==> config.mk <==
export PLATFORM = asap7
export DESIGN_NAME = prog_loader
export DESIGN_NICKNAME = d
export VERILOG_FILES = /design/src/rtl/prog_loader.sv
export SDC_FILE = /design/constraint.sdc
export NUM_CORES = 1
export LEC_CHECK = 0
export BUFFER_PORTS_ARGS = -buffer_cell BUFx2_ASAP7_75t_R
export CAP_MARGIN = 30
export CORE_MARGIN = 0.5
export CORE_UTILIZATION = 55
export CORNER = TC
export CTS_BUF_LIST = BUFx8_ASAP7_75t_R
export CTS_CLUSTER_SIZE = 10
export DETAILED_ROUTE_END_ITERATION = 8
export PLACE_DENSITY_LB_ADDON = 0.12
export SYNTH_ARGS = -nofsm -noshare
export SYNTH_HDL_FRONTEND = slang
export SYNTH_SLANG_ARGS = --single-unit
==> constraint.sdc <==
# times in ps, capacitances in fF
create_clock -name clockCPU -period 471 [get_ports clockCPU]
set_clock_uncertainty 20 [all_clocks]
set_input_delay 70.65 -clock clockCPU [delete_from_list [all_inputs] [get_ports clockCPU]]
set_output_delay 70.65 -clock clockCPU [all_outputs]
set_load 0.5 [all_outputs]
==> src/rtl/prog_loader.sv <==
// Instruction-RAM loader: receives a length-prefixed, XOR-checksummed byte frame
// and writes its payload word-by-word into the instruction RAM while stalling the core.
module prog_loader #(
   parameter int ADDR_W    = 10,
   parameter int BASE_ADDR = 0,
   parameter int MAX_WORDS = 1024
) (
   input  logic              clockCPU,
   input  logic              reset,
   input  logic              start,
   input  logic [7:0]        byte_in,
   input  logic              byte_valid,
   output logic              byte_ready,
   output logic [ADDR_W-1:0] mem_addr,
   output logic [31:0]       mem_data,
   output logic              mem_wren,
   output logic              cpu_hold,
   output logic              busy,
   output logic              done,
   output logic              error,
   output logic [15:0]       words_written,
   output logic [2:0]        dbg_state
);

   typedef enum logic [2:0] {
      IDLE, LEN_LO, LEN_HI, DATA, WRITE, CHECK, DONE, ERR
   } state_t;

   localparam logic [ADDR_W-1:0] BASE    = ADDR_W'(BASE_ADDR);
   localparam logic [16:0]       MAX_LEN = 17'(MAX_WORDS);

   state_t      state, state_next;
   logic        ready_next;
   logic        accept;
   logic        last_word;
   logic [15:0] len;
   logic [15:0] len_full;
   logic [7:0]  chk;
   logic [1:0]  byte_cnt;
   logic [23:0] word_lo;

   // Handshake: a byte moves on a rising edge where byte_valid && byte_ready;
   // byte_ready is a flop, so a held byte_valid is never consumed while it is low.
   assign accept    = byte_valid && byte_ready;
   assign len_full  = {byte_in, len[7:0]};
   assign last_word = ({1'b0, words_written} + 17'd1) >= {1'b0, len};
   assign dbg_state = state;

   always_ff @(posedge clockCPU or posedge reset) begin
      if (reset) state <= IDLE;
      else       state <= state_next;
   end

   always_comb begin
      state_next = state;
      case (state)
         IDLE, DONE, ERR: if (start) state_next = LEN_LO;
         LEN_LO: if (accept) state_next = LEN_HI;
         LEN_HI: begin
            if (accept) begin
               if ({1'b0, len_full} > MAX_LEN) state_next = ERR;
               else if (len_full == 16'd0)     state_next = CHECK;
               else                            state_next = DATA;
            end
         end
         DATA:    if (accept && byte_cnt == 2'd3) state_next = WRITE;
         WRITE:   state_next = last_word ? CHECK : DATA;
         CHECK:   if (accept) state_next = ((chk ^ byte_in) == 8'h00) ? DONE : ERR;
         default: state_next = IDLE;
      endcase
      ready_next = state_next inside {LEN_LO, LEN_HI, DATA, CHECK};
   end

   always_ff @(posedge clockCPU or posedge reset) begin
      if (reset) begin
         byte_ready    <= 1'b0;
         mem_addr      <= '0;
         mem_data      <= '0;
         mem_wren      <= 1'b0;
         cpu_hold      <= 1'b0;
         busy          <= 1'b0;
         done          <= 1'b0;
         error         <= 1'b0;
         words_written <= '0;
         len           <= '0;
         chk           <= '0;
         byte_cnt      <= '0;
         word_lo       <= '0;
      end else begin
         byte_ready <= ready_next;
         mem_wren   <= (state_next == WRITE);
         if (accept) chk <= chk ^ byte_in;

         case (state)
            IDLE, DONE, ERR: begin
               if (start) begin
                  chk           <= '0;
                  byte_cnt      <= '0;
                  words_written <= '0;
                  done          <= 1'b0;
                  error         <= 1'b0;
                  busy          <= 1'b1;
                  cpu_hold      <= 1'b1;
               end
            end
            LEN_LO: if (accept) len[7:0]  <= byte_in;
            LEN_HI: if (accept) len[15:8] <= byte_in;
            DATA: begin
               if (accept) begin
                  byte_cnt <= byte_cnt + 2'd1;
                  case (byte_cnt)
                     2'd0: word_lo[7:0]   <= byte_in;
                     2'd1: word_lo[15:8]  <= byte_in;
                     2'd2: word_lo[23:16] <= byte_in;
                     default: begin
                        // Address/data land together with wren so they are stable all of WRITE.
                        mem_data <= {byte_in, word_lo};
                        mem_addr <= BASE + ADDR_W'(words_written);
                     end
                  endcase
               end
            end
            WRITE:   words_written <= words_written + 16'd1;
            default: ;
         endcase

         if (state_next == DONE && state != DONE) begin
            done     <= 1'b1;
            busy     <= 1'b0;
            cpu_hold <= 1'b0;
         end
         // Hold stays asserted on error so the core never runs a corrupt image.
         if (state_next == ERR && state != ERR) begin
            error <= 1'b1;
            busy  <= 1'b0;
         end
      end
   end

endmodule

==> asap7_excerpts/config.mk <==
# From asap7/config.mk (excerpt)
# The design's config.mk overrides what is set with ?=.
export DONT_USE_CELLS          = *x1p*_ASAP7* *xp*_ASAP7*
export DONT_USE_CELLS          += SDF* ICG*
export PLACE_DENSITY ?= 0.60
export MIN_ROUTING_LAYER       ?= M2
export MIN_CLK_ROUTING_LAYER   ?= M4
export MAX_ROUTING_LAYER       ?= M7
==> asap7_excerpts/tech.lef <==
# From asap7/lef/asap7_tech_1x_201209.lef (excerpt)
LAYER M1
  TYPE ROUTING ;
  DIRECTION VERTICAL ;
  PITCH 0.036 ;
  WIDTH 0.018 ;
END M1
LAYER M2
  TYPE ROUTING ;
  DIRECTION HORIZONTAL ;
  WIDTH 0.018 ;
  PITCH 0.045 0.036 ;
END M2
LAYER M3
  TYPE ROUTING ;
  DIRECTION VERTICAL ;
  PITCH 0.036 ;
  WIDTH 0.018 ;
END M3
LAYER M4
  TYPE ROUTING ;
  DIRECTION HORIZONTAL ;
  PITCH 0.048 ;
  WIDTH 0.024 ;
END M4
LAYER M5
  TYPE ROUTING ;
  DIRECTION VERTICAL ;
  PITCH 0.048 ;
  WIDTH 0.024 ;
END M5
LAYER M6
  TYPE ROUTING ;
  DIRECTION HORIZONTAL ;
  PITCH 0.064 ;
  WIDTH 0.032 ;
END M6
LAYER M7
  TYPE ROUTING ;
  DIRECTION VERTICAL ;
  PITCH 0.064 ;
  WIDTH 0.032 ;
  TYPE ROUTING ;
  DIRECTION VERTICAL ;
END M7
# From asap7/lef/asap7sc7p5t_28_R_1x_220121a.lef (excerpt)
SITE asap7sc7p5t
  CLASS CORE ;
  SIZE 0.054 BY 0.270 ;
END asap7sc7p5t
==> asap7_excerpts/setRC.tcl <==
# From asap7/setRC.tcl (excerpt)
# Resistance in kohm and capacitance in fF, per um of wire. Final timing uses extracted values instead.
set_layer_rc -layer M2 -resistance 4.62311E-02 -capacitance 1.84542E-01
set_layer_rc -layer M3 -resistance 3.63251E-02 -capacitance 1.53955E-01
set_layer_rc -layer M4 -resistance 2.03083E-02 -capacitance 1.89434E-01
set_layer_rc -layer M5 -resistance 1.93005E-02 -capacitance 1.71593E-01
set_layer_rc -layer M6 -resistance 1.18619E-02 -capacitance 1.76146E-01
set_layer_rc -layer M7 -resistance 1.25311E-02 -capacitance 1.47030E-01
set_wire_rc -signal -resistance 3.23151E-02 -capacitance 1.73323E-01
set_wire_rc -clock -resistance 5.13971E-02 -capacitance 1.44549E-01
==> asap7_excerpts/cells.lib <==
/* An excerpt, not the whole library; the values are those that the flow read. It holds, for a
   selection of cell families, the type with the most total area after synthesis of the first run.
   It also covers part of the worst setup path after synthesis of the first run. Some of that path's
   arcs have their delay table, with only the index points near the path's slews and loads. Of an
   arc's conditions, only those that set its delay on the path are kept. All files have the units
   and conditions of the first. Everything else is left out. */
/* asap7/lib/NLDM/asap7sc7p5t_AO_RVT_TT_nldm_211120.lib.gz */
library (asap7sc7p5t_AO_RVT_TT_nldm_211120) {
  delay_model : table_lookup;
  capacitive_load_unit (1,ff);
  leakage_power_unit : "1pW";
  time_unit : "1ps";
  voltage_unit : "1V";
  input_threshold_pct_fall : 50;
  input_threshold_pct_rise : 50;
  nom_temperature : 25;
  nom_voltage : 0.7;
  output_threshold_pct_fall : 50;
  output_threshold_pct_rise : 50;
  slew_lower_threshold_pct_fall : 10;
  slew_lower_threshold_pct_rise : 10;
  slew_upper_threshold_pct_fall : 90;
  slew_upper_threshold_pct_rise : 90;
  operating_conditions (PVT_0P7V_25C) {
    process : 1;
    temperature : 25;
    voltage : 0.7;
  }
  lu_table_template (delay_template_7x7_x1) {
    variable_1 : input_net_transition;
    variable_2 : total_output_net_capacitance;
  }
  cell (AO21x1_ASAP7_75t_R) {
    area : 0.08748;
    leakage_power () {
      value : 121.333;
    }
    pin (Y) {
      direction : output;
      function : "(A1 * A2) + (B)";
    }
    pin (A1) {
      direction : input;
      capacitance : 0.556025;
    }
    pin (A2) {
      direction : input;
      capacitance : 0.57002;
    }
    pin (B) {
      direction : input;
      capacitance : 0.570737;
    }
  }
  cell (AO221x1_ASAP7_75t_R) {
    area : 0.1458;
    pin (Y) {
      direction : output;
      function : "(A1 * A2) + (B1 * B2) + (C)";
      timing () {
        related_pin : "A2";
        timing_sense : positive_unate;
        timing_type : combinational;
        when : "(A1 * B1 * !B2 * !C)";
        cell_fall (delay_template_7x7_x1) {
          index_1 ("5, 10, 20");
          index_2 ("0.72, 1.44");
          values ( \
            "29.4369, 33.0056", \
            "30.7324, 34.3262", \
            "32.96, 36.5586" \
          );
        }
      }
    }
    pin (A1) {
      direction : input;
      capacitance : 0.47191;
    }
    pin (A2) {
      direction : input;
      capacitance : 0.437606;
    }
    pin (B1) {
      direction : input;
      capacitance : 0.517836;
    }
    pin (B2) {
      direction : input;
      capacitance : 0.484954;
    }
    pin (C) {
      direction : input;
      capacitance : 0.481658;
    }
  }
  cell (AO22x1_ASAP7_75t_R) {
    area : 0.13122;
    pin (Y) {
      direction : output;
      function : "(A1 * A2) + (B1 * B2)";
      timing () {
        related_pin : "B1";
        timing_sense : positive_unate;
        timing_type : combinational;
        when : "(!A1 * A2 * B2)";
        cell_fall (delay_template_7x7_x1) {
          index_1 ("10, 20, 40");
          index_2 ("1.44, 2.88");
          values ( \
            "29.4411, 35.0247", \
            "32.7635, 38.3066", \
            "38.9376, 44.5293" \
          );
        }
      }
    }
    pin (A1) {
      direction : input;
      capacitance : 0.373286;
    }
    pin (A2) {
      direction : input;
      capacitance : 0.408576;
    }
    pin (B1) {
      direction : input;
      capacitance : 0.396932;
    }
    pin (B2) {
      direction : input;
      capacitance : 0.423442;
    }
  }
}
/* asap7/lib/NLDM/asap7sc7p5t_INVBUF_RVT_TT_nldm_220122.lib.gz */
library (asap7sc7p5t_INVBUF_RVT_TT_nldm_211120) {
  lu_table_template (delay_template_7x7_x1) {
    variable_1 : input_net_transition;
    variable_2 : total_output_net_capacitance;
  }
  cell (BUFx3_ASAP7_75t_R) {
    area : 0.08748;
    pin (Y) {
      direction : output;
      function : "A";
      timing () {
        related_pin : "A";
        timing_sense : positive_unate;
        timing_type : combinational;
        cell_fall (delay_template_7x7_x1) {
          index_1 ("20, 40");
          index_2 ("5.76, 11.52, 23.04");
          values ( \
            "27.9728, 34.4761, 47.1618", \
            "34.4179, 41.1153, 53.6814" \
          );
        }
      }
    }
    pin (A) {
      direction : input;
      capacitance : 0.62959;
    }
  }
  cell (INVx1_ASAP7_75t_R) {
    area : 0.04374;
    leakage_power () {
      value : 51.1588;
    }
    pin (Y) {
      direction : output;
      function : "!A";
    }
    pin (A) {
      direction : input;
      capacitance : 0.619928;
    }
  }
}
/* asap7/lib/NLDM/asap7sc7p5t_OA_RVT_TT_nldm_211120.lib.gz */
library (asap7sc7p5t_OA_RVT_TT_nldm_211120) {
  lu_table_template (delay_template_7x7_x1) {
    variable_1 : input_net_transition;
    variable_2 : total_output_net_capacitance;
  }
  cell (OA21x2_ASAP7_75t_R) {
    area : 0.10206;
    leakage_power () {
      value : 177.822;
    }
    pin (Y) {
      direction : output;
      function : "(A1 * B) + (A2 * B)";
    }
    pin (A1) {
      direction : input;
      capacitance : 0.554684;
    }
    pin (A2) {
      direction : input;
      capacitance : 0.584891;
    }
    pin (B) {
      direction : input;
      capacitance : 0.572654;
    }
  }
  cell (OAI21x1_ASAP7_75t_R) {
    area : 0.11664;
    pin (Y) {
      direction : output;
      function : "(!A1 * !A2) + (!B)";
      timing () {
        related_pin : "A2";
        timing_sense : negative_unate;
        timing_type : combinational;
        cell_rise (delay_template_7x7_x1) {
          index_1 ("5, 10, 20, 40");
          index_2 ("0.72, 1.44");
          values ( \
            "10.3322, 13.1683", \
            "11.6909, 14.5349", \
            "14.1583, 17.2087", \
            "17.7709, 21.4119" \
          );
        }
      }
    }
    pin (A1) {
      direction : input;
      capacitance : 1.1124;
    }
    pin (A2) {
      direction : input;
      capacitance : 0.952497;
    }
    pin (B) {
      direction : input;
      capacitance : 1.25069;
    }
  }
}
/* asap7/lib/NLDM/asap7sc7p5t_SEQ_RVT_TT_nldm_220123.lib */
library (asap7sc7p5t_SEQ_RVT_TT_nldm_220123) {
  lu_table_template (delay_template_7x7) {
    variable_1 : input_net_transition;
    variable_2 : total_output_net_capacitance;
  }
  cell (DFFASRHQNx1_ASAP7_75t_R) {
    area : 0.37908;
    leakage_power () {
      value : 288.555;
    }
    pin (QN) {
      direction : output;
      function : "IQN";
      timing () {
        related_pin : "CLK";
        timing_sense : non_unate;
        timing_type : rising_edge;
        cell_fall (delay_template_7x7) {
          index_1 ("5, 10");
          index_2 ("0.72, 1.44");
          values ( \
            "52.3163, 58.133", \
            "54.0278, 59.8579" \
          );
        }
      }
    }
    pin (CLK) {
      direction : input;
      capacitance : 0.462899;
    }
    pin (D) {
      direction : input;
      capacitance : 0.561679;
    }
    pin (RESETN) {
      direction : input;
      capacitance : 0.73979;
    }
    pin (SETN) {
      direction : input;
      capacitance : 1.07945;
    }
    ff (IQN,IQNN) {
      clear : "!SETN";
      clocked_on : "CLK";
      next_state : "!D";
      preset : "!RESETN";
    }
  }
}
/* asap7/lib/NLDM/asap7sc7p5t_SIMPLE_RVT_TT_nldm_211120.lib.gz */
library (asap7sc7p5t_SIMPLE_RVT_TT_nldm_211120) {
  lu_table_template (delay_template_7x7_x1) {
    variable_1 : input_net_transition;
    variable_2 : total_output_net_capacitance;
  }
  cell (NAND2x1_ASAP7_75t_R) {
    area : 0.08748;
    leakage_power () {
      value : 91.2355;
    }
    pin (Y) {
      direction : output;
      function : "(!A) + (!B)";
    }
    pin (A) {
      direction : input;
      capacitance : 0.990183;
    }
    pin (B) {
      direction : input;
      capacitance : 0.990331;
    }
  }
  cell (OR3x1_ASAP7_75t_R) {
    area : 0.08748;
    pin (Y) {
      direction : output;
      function : "(A) + (B) + (C)";
      timing () {
        related_pin : "C";
        timing_sense : positive_unate;
        timing_type : combinational;
        cell_fall (delay_template_7x7_x1) {
          index_1 ("10, 20, 40");
          index_2 ("0.72, 1.44, 2.88");
          values ( \
            "29.074, 32.6708, 38.621", \
            "31.1625, 34.7543, 40.6799", \
            "34.8504, 38.4776, 44.4442" \
          );
        }
      }
    }
    pin (A) {
      direction : input;
      capacitance : 0.591509;
    }
    pin (B) {
      direction : input;
      capacitance : 0.553062;
    }
    pin (C) {
      direction : input;
      capacitance : 0.553348;
    }
  }
  cell (XNOR2x1_ASAP7_75t_R) {
    area : 0.17496;
    pin (Y) {
      direction : output;
      function : "(A * B) + (!A * !B)";
      timing () {
        related_pin : "B";
        timing_sense : positive_unate;
        timing_type : combinational;
        when : "A";
        cell_fall (delay_template_7x7_x1) {
          index_1 ("10, 20, 40, 80");
          index_2 ("0.72, 1.44, 2.88, 5.76");
          values ( \
            "19.1761, 21.5968, 26.0556, 34.4887", \
            "22.696, 25.1206, 29.5674, 38.0097", \
            "28.4958, 30.9651, 35.5032, 43.9435", \
            "36.5114, 39.0664, 43.6352, 52.0927" \
          );
        }
      }
    }
    pin (A) {
      direction : input;
      capacitance : 1.51956;
    }
    pin (B) {
      direction : input;
      capacitance : 1.51635;
    }
  }
}
After elaboration in Yosys (flattened, before gate mapping)

Cells that the tools add are included.

Register bits after elaboration: 117
Input port bits: 12
Output and inout bits: 67

Add/sub/neg operators: 3
Order comparisons: 2
Eq/ne operators: 21
Mux-type cells: 26
Bitwise operators: 2
Reductions and logical operators: 30

Operators with widths:

| cell                                                                               | count |
|---|---|
| 16-bit case mux with 2 select lines                                                | 1 |
| 3-bit equality test (second input constant)                                        | 8 |
| 3-bit 2-to-1 mux                                                                   | 8 |
| 8-bit 2-to-1 mux                                                                   | 3 |
| 3-bit case mux with 6 select lines                                                 | 1 |
| 16-bit by 1-bit adder with 17-bit output (second input constant)                   | 1 |
| 17-bit by 16-bit greater-or-equal comparator with 1-bit output                     | 1 |
| 16-bit by 1-bit adder with 16-bit output (second input constant)                   | 1 |
| 16-bit by 11-bit greater-than comparator with 1-bit output (second input constant) | 1 |
| 16-bit zero test                                                                   | 1 |
| 16-bit 2-to-1 mux                                                                  | 1 |
| 3-bit AND reduction                                                                | 5 |
| 3-bit by 2-bit equality test with 1-bit output (second input constant)             | 4 |
| 2-bit AND reduction                                                                | 6 |
| 2-bit nonzero test                                                                 | 6 |
| 1-bit 2-to-1 mux                                                                   | 9 |
| 8-bit zero test                                                                    | 1 |
| 8-bit XOR                                                                          | 1 |
| 3-bit by 1-bit equality test with 1-bit output (second input constant)             | 2 |
| 3-bit != test (second input constant)                                              | 2 |
| 3-bit nonzero test                                                                 | 2 |
| 3-bit OR reduction                                                                 | 2 |
| 2-bit equality test (second input constant)                                        | 2 |
| 1-bit logical AND                                                                  | 4 |
| other kinds (9)                                                                    | 11 |

Logic depth before layout (Yosys ltp)

Gate-level depths: netlist of the first run.

Depth in word-level cells: 9
Depth in mapped cells: 10
Depth with buffers taken out: 8

Worst setup path after synthesis of the first run

No wires, ideal clock.

Path type: flip-flop to flip-flop
Start point: register words_written[1]
End point: register state[2], in the netlist dbg_state[2]
Library setup time: 28.1 ps
Arrival: 363.3 ps
Required time: 422.9 ps
Setup slack: 59.6 ps
Stages on the path, launching flop included: 11
Buffers on the path: 2
Clock period less this slack: 411.4 ps
Path through: DFFASRHQNx1 > BUFx6f > OR5x1 > BUFx3 > OR3x1 > XNOR2x1 > XNOR2x1 > OR3x1 > AO221x1 > AO22x1 > OAI21x1

Word-level cells in the longest chain between the ends: 4

Ends and longest elaborated chain:

| item                                                           | line | RTL |
|---|---|---|
| from (decl)                                                    | 21   | `output logic [15:0] words_written,` |
| from (signal assigned)                                         | 123  | `WRITE: words_written <= words_written + 16'd1;` |
| 16-bit by 1-bit adder with 17-bit output                       | 46   | `assign last_word = ({1'b0, words_written} + 17'd1) >= {1'b0, len};` |
| 17-bit by 16-bit greater-or-equal comparator with 1-bit output | 46   |  |
| 3-bit 2-to-1 mux                                               | 67   | `WRITE: state_next = last_word ? CHECK : DATA;` |
| 3-bit case mux with 6 select lines                             | 56   | `case (state)` |
| via state_next[2]                                              | 32   | `state_t state, state_next;` |
| to (signal assigned)                                           | 51   | `else state <= state_next;` |
| to (decl)                                                      | 32   |  |

The timed path passes the listed nets, and every way through them passes these cells.
A chain may end at the register's enable or synchronous reset.

Worst setup path in the final report of the first run

Start point: register words_written[3]
End point: register state[2], in the netlist dbg_state[2]

Same word-level chain as after synthesis.

The excerpt's cells in the synthesized netlist of the first run

Cells by type:

| library cell     | count | area of all instances (um^2) |
|---|---|---|
| DFFASRHQNx1      | 117   | 44.352 |
| OA21x2           | 90    | 9.185 |
| NAND2x1          | 69    | 6.036 |
| AO21x1           | 54    | 4.724 |
| INVx1            | 86    | 3.762 |
| OR3x1            | 21    | 1.837 |
| OAI21x1          | 7     | 0.816 |
| XNOR2x1          | 4     | 0.700 |
| AO221x1          | 4     | 0.583 |
| AO22x1           | 3     | 0.394 |
| BUFx3            | 2     | 0.175 |
| other types (26) | 196   | 21.054 |
| total            | 653   | 93.618 |

Cell delays on the worst setup path before layout of the first run

No wires, ideal clock.

Path type: flip-flop to flip-flop
Clock arrival at the launching flip-flop: 0.0 ps

Arcs:

| library cell | pins    | edge in and out | input slew (ps) | output load (fF) | arc delay (ps) | arrival at the output (ps) |
|---|---|---|---|---|---|---|
| DFFASRHQNx1  | CLK->QN | rise->fall      | 0.0             | 1.20             | 54.5           | 54.5 |
| BUFx6f       | A->Y    | fall->fall      | 25.6            | 5.66             | 25.1           | 79.6 |
| OR5x1        | C->Y    | fall->fall      | 11.5            | 2.93             | 56.4           | 136.0 |
| BUFx3        | A->Y    | fall->fall      | 31.8            | 7.29             | 33.5           | 169.6 |
| OR3x1        | C->Y    | fall->fall      | 21.2            | 2.40             | 38.9           | 208.5 |
| XNOR2x1      | B->Y    | fall->fall      | 23.5            | 2.97             | 30.9           | 239.4 |
| XNOR2x1      | B->Y    | fall->fall      | 25.9            | 0.55             | 23.8           | 263.2 |
| OR3x1        | C->Y    | fall->fall      | 14.0            | 0.44             | 28.5           | 291.7 |
| AO221x1      | A2->Y   | fall->fall      | 10.3            | 0.39             | 29.2           | 320.9 |
| AO22x1       | B1->Y   | fall->fall      | 10.0            | 1.52             | 29.8           | 350.6 |
| OAI21x1      | A2->Y   | fall->rise      | 16.5            | 0.56             | 12.6           | 363.3 |

Arrival: 363.3 ps
Required time: 422.9 ps
Setup slack: 59.6 ps

==> results by group, run 1 <==
Critical path
  • Crit path launch type: flip-flop
  • R2R Setup Slk: 43 ps
  • Crit path buf inv count: 0
  • Top Family by Delay on Critical Path: simple AND/OR/NAND/NOR gates
  • Worst R2R Path Depth: 8
  • Crit. End Element: flip-flop
  • CP max FO: 12
  • Reg-to-reg endpoint: dbg_state[2]$_DFF_PP0_
  • Worst EP required: about 500 ps
  • Worst path cell trace: OR5x1 > OR4x1 > OR3x1 > AO221x1 > OA31x2 > AND3x1 > AO22x1 > OAI21x1
  • WS Path Type: flip-flop to flip-flop
  • Cell with the largest stage delay on the worst path: OR4x1
  • R2R Path Start: words_written[3]$_DFFE_PP0P_
  • Crit-path max cell delay: between 80 and 90 ps
  • Worst EP arrival: approximately 450 ps

Finish
  • Fillers: roughly 890
  • Final core utilization: about 65%
  • Final Instance Area: roughly 110 um2
  • Area Growth Syn to Fin: 17.3%
  • Layout net count: ~850
  • Diodes inserted: 0
  • Fraction of layout cells with a size suffix above 1: 33.3%

Global routing
  • Vias in the first global route: ~6000
  • First-pass GRT wire length: about 3000 um
  • Total gr overflow: 0
  • Pin count of the biggest net entering global routing: 65
  • All-Layer GR Usage: 11.9%

Synthesis
  • Synthesized area: between 90 and 100 um2
  • Synth unique cells: 37
  • Post-synthesis sequential area ratio: between 40% and 50%
  • Synth Instances: roughly 650
  • Main flop type after synthesis: DFFASRHQNx1
  • Syn avg cell area: around 0.14 um2
  • #FFs+latches synth: 117
  • Ys async rst share: 100%
  • Yosys warns: 1

Timing
  • Final Critical Period: 428 ps
  • Tcrit/Tclk final: between 90 and 100%
  • Slew Viols, Final: 0
  • Max-Slew Margin vs Limit: a little over two fifths
  • RSZ-0062 raised after global routing: false
  • Final setup TNS: 0 ps
  • Worst Max-Slew Pin Slew: between 150 and 200 ps
  • Number of setup violations in the final report: 0
  • FMAX: between 2000 and 2500 MHz
  • Final hold viol count: 0

Die
  • Die H: 14.0 um
  • Core area: 168 um2
  • Initial Util: 55.7%
  • Cell row count: 48
  • Chip width: ~14 um
  • Die area: about 200 um2
  • Boundary pin count: between 70 and 80

Outcome
  • Status: complete, no violations

Route
  • Initial DRT Pass Iterations: 4
  • Vias after detailed routing: 6682
  • Via density: roughly 7.1
  • Drt total wl: about 1900 um
  • Routed len/inst: around 2.0 um
  • DR iter-0 viols: roughly 180
  • Number of remaining DRC errors: 0
  • Post-route ant nets: 0

Clock tree
  • Longest Clk Path Bufs: 2
  • CTS Buf Count: 17
  • Post-CTS Hold Buffers: 0
  • Htree depth: 4
  • CTS tree: built
  • CTS clk-pin slew, worst paths: approximately 15 ps
  • Clock Latency Late Sink: 64 ps
  • Clock sinks: ~120
  • Post-CTS setup buffer count: 0
  • PostCTS Resize Cnt: 0
  • Clock tree root driver cell: BUFx8

Run
  • Maxcap violations: 0

Placed design
  • RD Place Congestion: approximately 0.58
  • Placed Instance Area: 105 um2
  • Post-DP HPWL: 1290 um
  • IO buf count: just under 80

Hold path
  • Hold crit path type: input port to async pin

Pwr
  • Peak supply drop: between 3000 and 4000 uV
  • Cell Pwr Density: 12700 nW/um2
  • Cell leakage power: approximately 76 nW
cell families after synthesis:
kind of cell	share of synthesized area (%)
AO/OA/AOI/OAI	22.3
AND/OR/NAND/NOR	16.7
buffers and inverters	8.10
flip-flops	47.4
XOR/XNOR	5.20
adder cells (fa/ha/maj)	0.280
other	0.0467
routing by layer:
layer  track usage (%)  up-vias  wire length [um]
M1                   -     2414                 -
M2                28.2     3754               656
M3                23.5      436               937
M4                3.67       78               215
M5                3.61        0                58
M6                   0        0                 0
M7                   0        -                 0
flip-flops by register name, indices dropped and copies added, names as in the netlist:
name / flops
busy: 1
word_lo: 24
len: 16
dbg_state: 3
chk: 8
words_written: 16
mem_data: 32
error: 1
byte_cnt: 2
mem_addr: 10
cpu_hold: 1
byte_ready: 1
done: 1
mem_wren: 1
power breakdown:
group	internal, mW	total [mW]	switching [mW]
combinational	0.324	0.575	0.251
sequential	0.450	0.540	0.0900
clock	0.143	0.276	0.132
cell usage in the layout (no fill, tap or decap), types with 8 or more instances in the layout:
master	count
AND2x2	18
AND3x1	20
AO21x1	54
AO32x1	8
BUFx2	78
BUFx3	15
BUFx8	18
DFFASRHQNx1	117
INVx1	84
NAND2x1	69
NOR2x1	10
OA21x2	90
OR2x2	9
OR3x1	21
OR4x1	9
TIEHIx1	117
XNOR2x2	23
worst register-to-register path: cells and delay by family, from the launching register on:
| kind | cells | stage delay, ps |
|---|---|---|
| and+or+nand+nor | 4 | 222 |
| DFF | 1 | 62 |
| AOI/OAI and AO/OA | 4 | 103 |
how the worst max path moves through the flow:
stage / endpoint / slack, ps / startpoint / depth (start not counted)
final: dbg_state[2]$_DFF_PP0_ / 43 / words_written[3]$_DFFE_PP0P_ / 8
after global routing: dbg_state[2]$_DFF_PP0_ / 36 / words_written[3]$_DFFE_PP0P_ / 8
after CTS: dbg_state[2]$_DFF_PP0_ / 50 / words_written[3]$_DFFE_PP0P_ / 8
after detailed placement: dbg_state[2]$_DFF_PP0_ / 49 / words_written[3]$_DFFE_PP0P_ / 8
after global placement: dbg_state[2]$_DFF_PP0_ / 55 / words_written[3]$_DFFE_PP0P_ / 8
after floorplan: dbg_state[2]$_DFF_PP0_ / 60 / words_written[1]$_DFFE_PP0P_ / 10
synth_stat cells (all sizes together), types with 6 or more instances:
| library cell | instances | area (um2) |
|---|---|---|
| AND3 | 20 | 1.75 |
| OR5 | 6 | 0.700 |
| NOR2 | 10 | 0.875 |
| AO32 | 8 | 0.933 |
| DFFASRHQN | 117 | 44.4 |
| OAI21 | 7 | 0.816 |
| OR3 | 21 | 1.84 |
| AO21 | 55 | 4.83 |
| AND4 | 7 | 0.714 |
| OR4 | 9 | 0.919 |
| INV | 86 | 3.76 |
| NAND2 | 69 | 6.04 |
| AOI21 | 7 | 0.816 |
| XNOR2 | 27 | 4.39 |
| OA21 | 90 | 9.19 |
| OR2 | 9 | 0.787 |
| BUF | 50 | 3.82 |
| AND2 | 18 | 1.57 |
per-stage QoR:
stage	hold WS (ps)	instances	worst slack (ps)	power [mW]
finish	17.4	942	43.3	1.39
global placement	37.6	910	55.2	1.11
CTS	21.8	942	50.0	1.39
detailed placement	38.2	910	48.9	1.12
floorplan	35.3	769	59.6	1.01
global route	18.6	942	36.0	1.44
final cells by class:
class                           instances  area, um2  share of cell area, %
Tie cell                              117       5.12                   4.66
Inverter                               86       3.81                   3.46
Sequential cell                       117       44.4                   40.4
Tap cell                               96       2.80                   2.55
Timing Repair Buffer                   95       7.35                   6.69
Clock buffer                           18       3.15                   2.87
Multi-Input combinational cell        399       41.6                   37.9
Clock inverter                         14       1.65                   1.50
Power figures use the tool's default switching activity.
==> run 2: changes to the inputs <==
--- a/config.mk
+++ b/config.mk
@@ -14,6 +14,7 @@
 export CTS_CLUSTER_SIZE = 10
 export DETAILED_ROUTE_END_ITERATION = 8
 export PLACE_DENSITY_LB_ADDON = 0.12
+export RECOVER_POWER = 50
 export SYNTH_ARGS = -nofsm -noshare
 export SYNTH_HDL_FRONTEND = slang
 export SYNTH_SLANG_ARGS = --single-unit
==> results by group, run 2 (synthesis results as in run 1) <==
Global routing
  • Total gr overflow: 0 (unchanged)
  • Vias in the first global route: 5969 (unchanged)
  • All-Layer GR Usage: 11.9% (unchanged)
  • Pin count of the biggest net entering global routing: 65 (unchanged)
  • First-pass GRT wire length: 2970 um (unchanged)

Finish
  • Final core utilization: 65.3% (-0.096 points)
  • Layout net count: 845 (unchanged)
  • Finished Layout Cells: 942 (unchanged)
  • Fraction of layout cells with a size suffix above 1: 33.2% (-0.12 points)
  • Diodes inserted: 0 (unchanged)
  • Largest Register: mem_data
  • Area Growth Syn to Fin: 17.2%
  • Regs by FF count: mem_data (32), word_lo (24)
  • Max FFs per register: 32 (unchanged)
  • Most frequent cells in the layout: 117 x DFFASRHQNx1, 117 x TIEHIx1, 90 x OA21x2

Placed design
  • Post-DP HPWL: 1290 um (unchanged)
  • IO buf count: 78 (unchanged)
  • RD Place Congestion: 0.582 (unchanged)
  • Placed insts: 910 (unchanged)

Die
  • Boundary pin count: 79 (unchanged)
  • Core area: 168 um2 (unchanged)
  • Cell row count: 48 (unchanged)
  • Chip width: 14.0 um (unchanged)
  • Die area: 197 um2 (unchanged)
  • Die H: 14.0 um (unchanged)
  • Initial Util: 55.7% (unchanged)

Critical path
  • Crit path launch type: flip-flop
  • Reg-to-reg endpoint: dbg_state[2]$_DFF_PP0_
  • Crit path buf inv count: 0 (unchanged)
  • CP max FO: 12 (unchanged)
  • R2R Path Start: words_written[3]$_DFFE_PP0P_
  • R2R Setup Slk: 43 ps (about the same)
  • Crit-path max cell delay: 80 ps (about the same)
  • WS Path Type: flip-flop to flip-flop
  • Worst R2R Path Depth: 8 (unchanged)
  • Cell with the largest stage delay on the worst path: OR4x1
  • Worst EP arrival: 449 ps (about the same)
  • Top Family by Delay on Critical Path: simple AND/OR/NAND/NOR gates
  • Worst path cell trace: OR5x1 > OR4x1 > OR3x1 > AO221x1 > OA31x2 > AND3x1 > AO22x1 > OAI21x1
  • Worst EP required: 493 ps (about the same)
  • Crit. End Element: flip-flop

Hold path
  • HP Start: byte_in[1]
  • Hold crit path type: input port to flip-flop
  • Hold path depth: 2
  • Hold EP: len[9]$_DFFE_PP0P_

Timing
  • Max-Slew Margin vs Limit: -47.9% (-90 points)
  • Slew Viols, Final: 55 (+55)
  • Final Critical Period: 428 ps (unchanged)
  • Number of setup violations in the final report: 0 (unchanged)
  • Worst Max-Slew Pin Slew: 473 ps (+289 ps)
  • Worst hold slack: 30.3 ps (+12.9 ps)
  • RSZ-0062 raised after global routing: false
  • Final hold viol count: 0 (unchanged)
  • FMAX: 2340 MHz (unchanged)
  • Final setup TNS: 0 ps (unchanged)
  • Tcrit/Tclk final: 90.8% (unchanged)

Clock tree
  • Post-CTS Hold Buffers: 0 (unchanged)
  • Post-CTS setup buffer count: 0 (unchanged)
  • Htree depth: 4 (unchanged)
  • PostCTS Resize Cnt: 0 (unchanged)
  • CTS clk-pin slew, worst paths: 16 ps (about the same)
  • Clock Latency Late Sink: 64 ps (about the same)
  • CTS tree: built
  • Longest Clk Path Bufs: 2 (unchanged)
  • Clock sinks: 117 (unchanged)
  • CTS Buf Count: 17 (unchanged)
  • Clock tree root driver cell: BUFx8

Route
  • Via density: 7.09 (about the same)
  • Initial DRT Pass Iterations: 4 (unchanged)
  • Routed len/inst: 1.98 um (about the same)
  • Number of remaining DRC errors: 0 (unchanged)
  • Post-route ant nets: 0 (unchanged)
  • Vias after detailed routing: 6683 (+0.015%)
  • DR iter-0 viols: 177 (unchanged)
  • Drt total wl: 1870 um (about the same)

Outcome
  • Failing checks: capacitance limit, slew limit
  • Status: finished with violations

Pwr
  • Cell leakage power: 75.6 nW (-0.38%)
  • Cell Pwr Density: 12700 nW/um2 (+0.15%)
  • Peak supply drop: 3890 uV (about the same)

Run
  • Maxcap violations: 1 (+1)
[run 2: cell count changes in the layout (fill, tap and decap cells not counted)]
cell,change
BUFx10,-1
BUFx2,+1
INVx1,+1
INVx3,-1
[run 2: worst max-delay path by stage]
stage | startpoint | end | depth (start not counted)
2_1_floorplan | words_written[1]$_DFFE_PP0P_ | dbg_state[2]$_DFF_PP0_ | 10
3_3_place_gp | words_written[3]$_DFFE_PP0P_ | dbg_state[2]$_DFF_PP0_ | 8
3_5_place_dp | words_written[3]$_DFFE_PP0P_ | dbg_state[2]$_DFF_PP0_ | 8
4_1_cts | words_written[3]$_DFFE_PP0P_ | dbg_state[2]$_DFF_PP0_ | 8
5_1_grt | words_written[3]$_DFFE_PP0P_ | dbg_state[2]$_DFF_PP0_ | 8
6_report | words_written[3]$_DFFE_PP0P_ | dbg_state[2]$_DFF_PP0_ | 8
[run 2: metrics by stage]
stage | setup WS, ps | area [um2] | power, mW
after floorplan | 59.6 | 98.7 | 1.01
after global placement | 55.2 | 105 | 1.11
after detailed placement | 48.9 | 105 | 1.12
after CTS | 50.0 | 110 | 1.39
after global routing | 36.0 | 110 | 1.44
final | 43.3 | 110 | 1.39
[run 2: metal layers]
| layer | GRT usage (%) | vias to the layer above | wire (um) | share of wire (%) |
|---|---|---|---|---|
| M1 | - | 2414 | - | - |
| M2 | 28.2 | 3755 | 656 | 35 |
| M3 | 23.5 | 436 | 938 | 50 |
| M4 | 3.67 | 78 | 215 | 12 |
| M5 | 3.61 | 0 | 58 | 3.1 |
| M6 | 0 | 0 | 0 | 0 |
| M7 | 0 | - | 0 | 0 |
[run 2: area by class of cell]
cell class	count	area (um2)
inverter	86	3.78
tap	96	2.80
timing repair buffer	95	7.22
sequential	117	44.4
tie	117	5.12
clock buffer	18	3.15
multi-input combinational	399	41.6
fill	886	58.3
clock inverter	14	1.65
[run 2: power breakdown]
part | switching [mW] | total (mW) | internal, mW
sequential | 0.0900 | 0.541 | 0.451
clock | 0.132 | 0.276 | 0.143
combinational | 0.251 | 0.575 | 0.324
total | 0.473 | 1.39 | 0.918
==> run 3: changes to the inputs <==
--- a/config.mk
+++ b/config.mk
@@ -7,6 +7,7 @@
 export LEC_CHECK = 0
 export BUFFER_PORTS_ARGS = -buffer_cell BUFx2_ASAP7_75t_R
 export CAP_MARGIN = 30
+export CORE_ASPECT_RATIO = 0.75
 export CORE_MARGIN = 0.5
 export CORE_UTILIZATION = 55
 export CORNER = TC
==> results by group, run 3 (synthesis results as in run 1) <==
Route
  • Number of remaining DRC errors: 0 (unchanged)
  • DR iter-0 viols: 176 (-0.56%)
  • Vias after detailed routing: 6706 (+0.34%)
  • Drt total wl: 1900 um (+2.0%)
  • Initial DRT Pass Iterations: 4 (unchanged)
  • Post-route ant nets: 0 (unchanged)
  • Routed len/inst: 2.06 um (+3.7%)
  • Via density: 7.24 (+2.1%)

Placed design
  • Placed insts: 894 (-1.8%)
  • IO buf count: 78 (unchanged)
  • RD Place Congestion: 0.585 (+0.53%)
  • Post-DP HPWL: 1340 um (+3.3%)

Clock tree
  • Post-CTS Hold Buffers: 0 (unchanged)
  • CTS clk-pin slew, worst paths: 16 ps (about the same)
  • CTS tree: built
  • PostCTS Resize Cnt: 0 (unchanged)
  • Post-CTS setup buffer count: 0 (unchanged)
  • Longest Clk Path Bufs: 2 (unchanged)
  • Htree depth: 4 (unchanged)
  • Clock sinks: 117 (unchanged)
  • Clock tree root driver cell: BUFx8
  • CTS Buf Count: 17 (unchanged)
  • Clock Latency Late Sink: 66 ps (+2 ps)

Global routing
  • M3 Usage GRT: 23.0% (-0.47 points)
  • Vias in the first global route: 6212 (+4.1%)
  • M4 Usage GRT: 3.47% (-0.19 points)
  • All-Layer GR Usage: 12.0% (+0.11 points)
  • Pin count of the biggest net entering global routing: 79 (+22%)
  • Total gr overflow: 0 (unchanged)
  • First-pass GRT wire length: 3060 um (+3.0%)
  • M2 GRT Util: 30.1% (+2.0 points)
  • Busiest layer in global routing: M2

Die
  • Initial Util: 56.3% (+0.60 points)
  • Die area: 198 um2 (+0.13%)
  • Chip width: 16.1 um (+14%)
  • Boundary pin count: 79 (unchanged)
  • Die H: 12.3 um (-12%)
  • Cell row count: 41 (-15%)
  • Core area: 166 um2 (-1.1%)

Pwr
  • Tot Pwr: 1.40 mW (+0.60%)
  • Cell leakage power: 75.6 nW (about the same)
  • Peak supply drop: 4240 uV (+9.0%)
  • Cell Pwr Density: 12900 nW/um2 (+1.4%)

Finish
  • Area Growth Syn to Fin: 16.2%
  • Area taken by flip-flops and latches: 44.4 um2 (unchanged)
  • Diodes inserted: 0 (unchanged)
  • Fraction of layout cells with a size suffix above 1: 32.8% (-0.40 points)
  • Largest Register: mem_data
  • Layout net count: 843 (-0.24%)
  • Most frequent cells in the layout: 117 x DFFASRHQNx1, 117 x TIEHIx1, 90 x OA21x2
  • Final core utilization: 65.5% (+0.16 points)
  • Finished Layout Cells: 926 (-1.7%)
  • Regs by FF count: mem_data (32), word_lo (24)
  • Max FFs per register: 32 (unchanged)
  • Area of the multi-input gates: 41.6 um2 (unchanged)
  • Fillers: 922 (+4.1%)

Hold path
  • HP Start: byte_in[5]
  • Hold crit path type: input port to flip-flop

Critical path
  • Crit-path max cell delay: 81 ps (about the same)
  • Crit. End Element: flip-flop
  • Cell with the largest stage delay on the worst path: OR4x1
  • Worst R2R Path Depth: 8 (unchanged)
  • WS Path Type: flip-flop to flip-flop
  • CP max FO: 12 (unchanged)
  • Crit path launch type: flip-flop
  • Reg-to-reg endpoint: dbg_state[2]$_DFF_PP0_
  • R2R Path Start: words_written[3]$_DFFE_PP0P_
  • Worst EP required: 490 ps (-2 ps)
  • Setup crit end: dbg_state[2]$_DFF_PP0_
  • R2R Setup Slk: 32 ps (-11 ps)
  • CP startpoint: words_written[3]$_DFFE_PP0P_
  • Worst path cell trace: OR5x1 > OR4x1 > OR3x1 > AO221x1 > OA31x2 > AND3x1 > AO22x1 > OAI21x1
  • Worst EP arrival: 458 ps (+9 ps)

Outcome
  • Failing checks: slew limit
  • Status: finished with violations

Timing
  • Worst Max-Slew Pin Slew: 390 ps (-83.2 ps)
  • Final hold viol count: 0 (unchanged)
  • Number of setup violations in the final report: 0 (unchanged)
  • Max-Slew Margin vs Limit: -21.9% (+26 points)
  • Tcrit/Tclk final: 93.2% (+2.4 points)
  • Final setup TNS: 0 ps (unchanged)
  • Worst hold slack: 25.5 ps (-4.89 ps)
  • RSZ-0062 raised after global routing: false
  • Slew Viols, Final: 120 (+120%)
  • FMAX: 2280 MHz (-2.6%)
  • Final Critical Period: 439 ps (+11.3 ps)

Run
  • Maxcap violations: 0 (-1)
run 3: cell type report:
| type | instances | area share (%) |
|---|---|---|
| clock buffer | 20 | 3.22 |
| clock inverter | 12 | 0.898 |
| inverter | 86 | 3.47 |
| multi-input combinational | 399 | 38.3 |
| sequential | 117 | 40.8 |
| tap | 82 | 2.20 |
| tie | 117 | 4.70 |
| timing repair buffer | 93 | 6.47 |
run 3: layer usage:
metal | part of all wire (%) | wire, um
M5 | 2.4 | 45
M3 | 47 | 903
M6 | 0 | 0
M7 | 0 | 0
M4 | 12 | 235
M2 | 38 | 720
run 3: worst min path at each step:
stage,endpoint,slack [ps],cells past startpoint
3_3_place_gp,busy$_DFFE_PP0P_,37,1
5_1_grt,word_lo[13]$_DFFE_PP0P_,26,2
6_report,word_lo[13]$_DFFE_PP0P_,25,2
3_5_place_dp,busy$_DFFE_PP0P_,38,1
4_1_cts,mem_addr[2]$_DFFE_PP0P_,15,2
2_1_floorplan,busy$_DFFE_PP0P_,35,1
run 3: worst max-delay path: cells and delay by family (launching register included):
kind	cells	cell delay, ps
compound gates	4	106
simple gates	4	220
flops	1	61
run 3: per-stage QoR:
step / area, um2 / setup slack (ps)
after global routing: 109 / 20.6
after CTS: 109 / 39.9
after floorplan: 98.7 / 59.6
after detailed placement: 104 / 39.8
after global placement: 104 / 48.4
final: 109 / 32.1
run 3: report_power, final:
part	internal [mW]	total, mW	switching [mW]	leakage (nW)
sequential	0.451	0.538	0.0865	20.2
combinational	0.325	0.582	0.257	49.5
clock	0.154	0.280	0.126	5.87
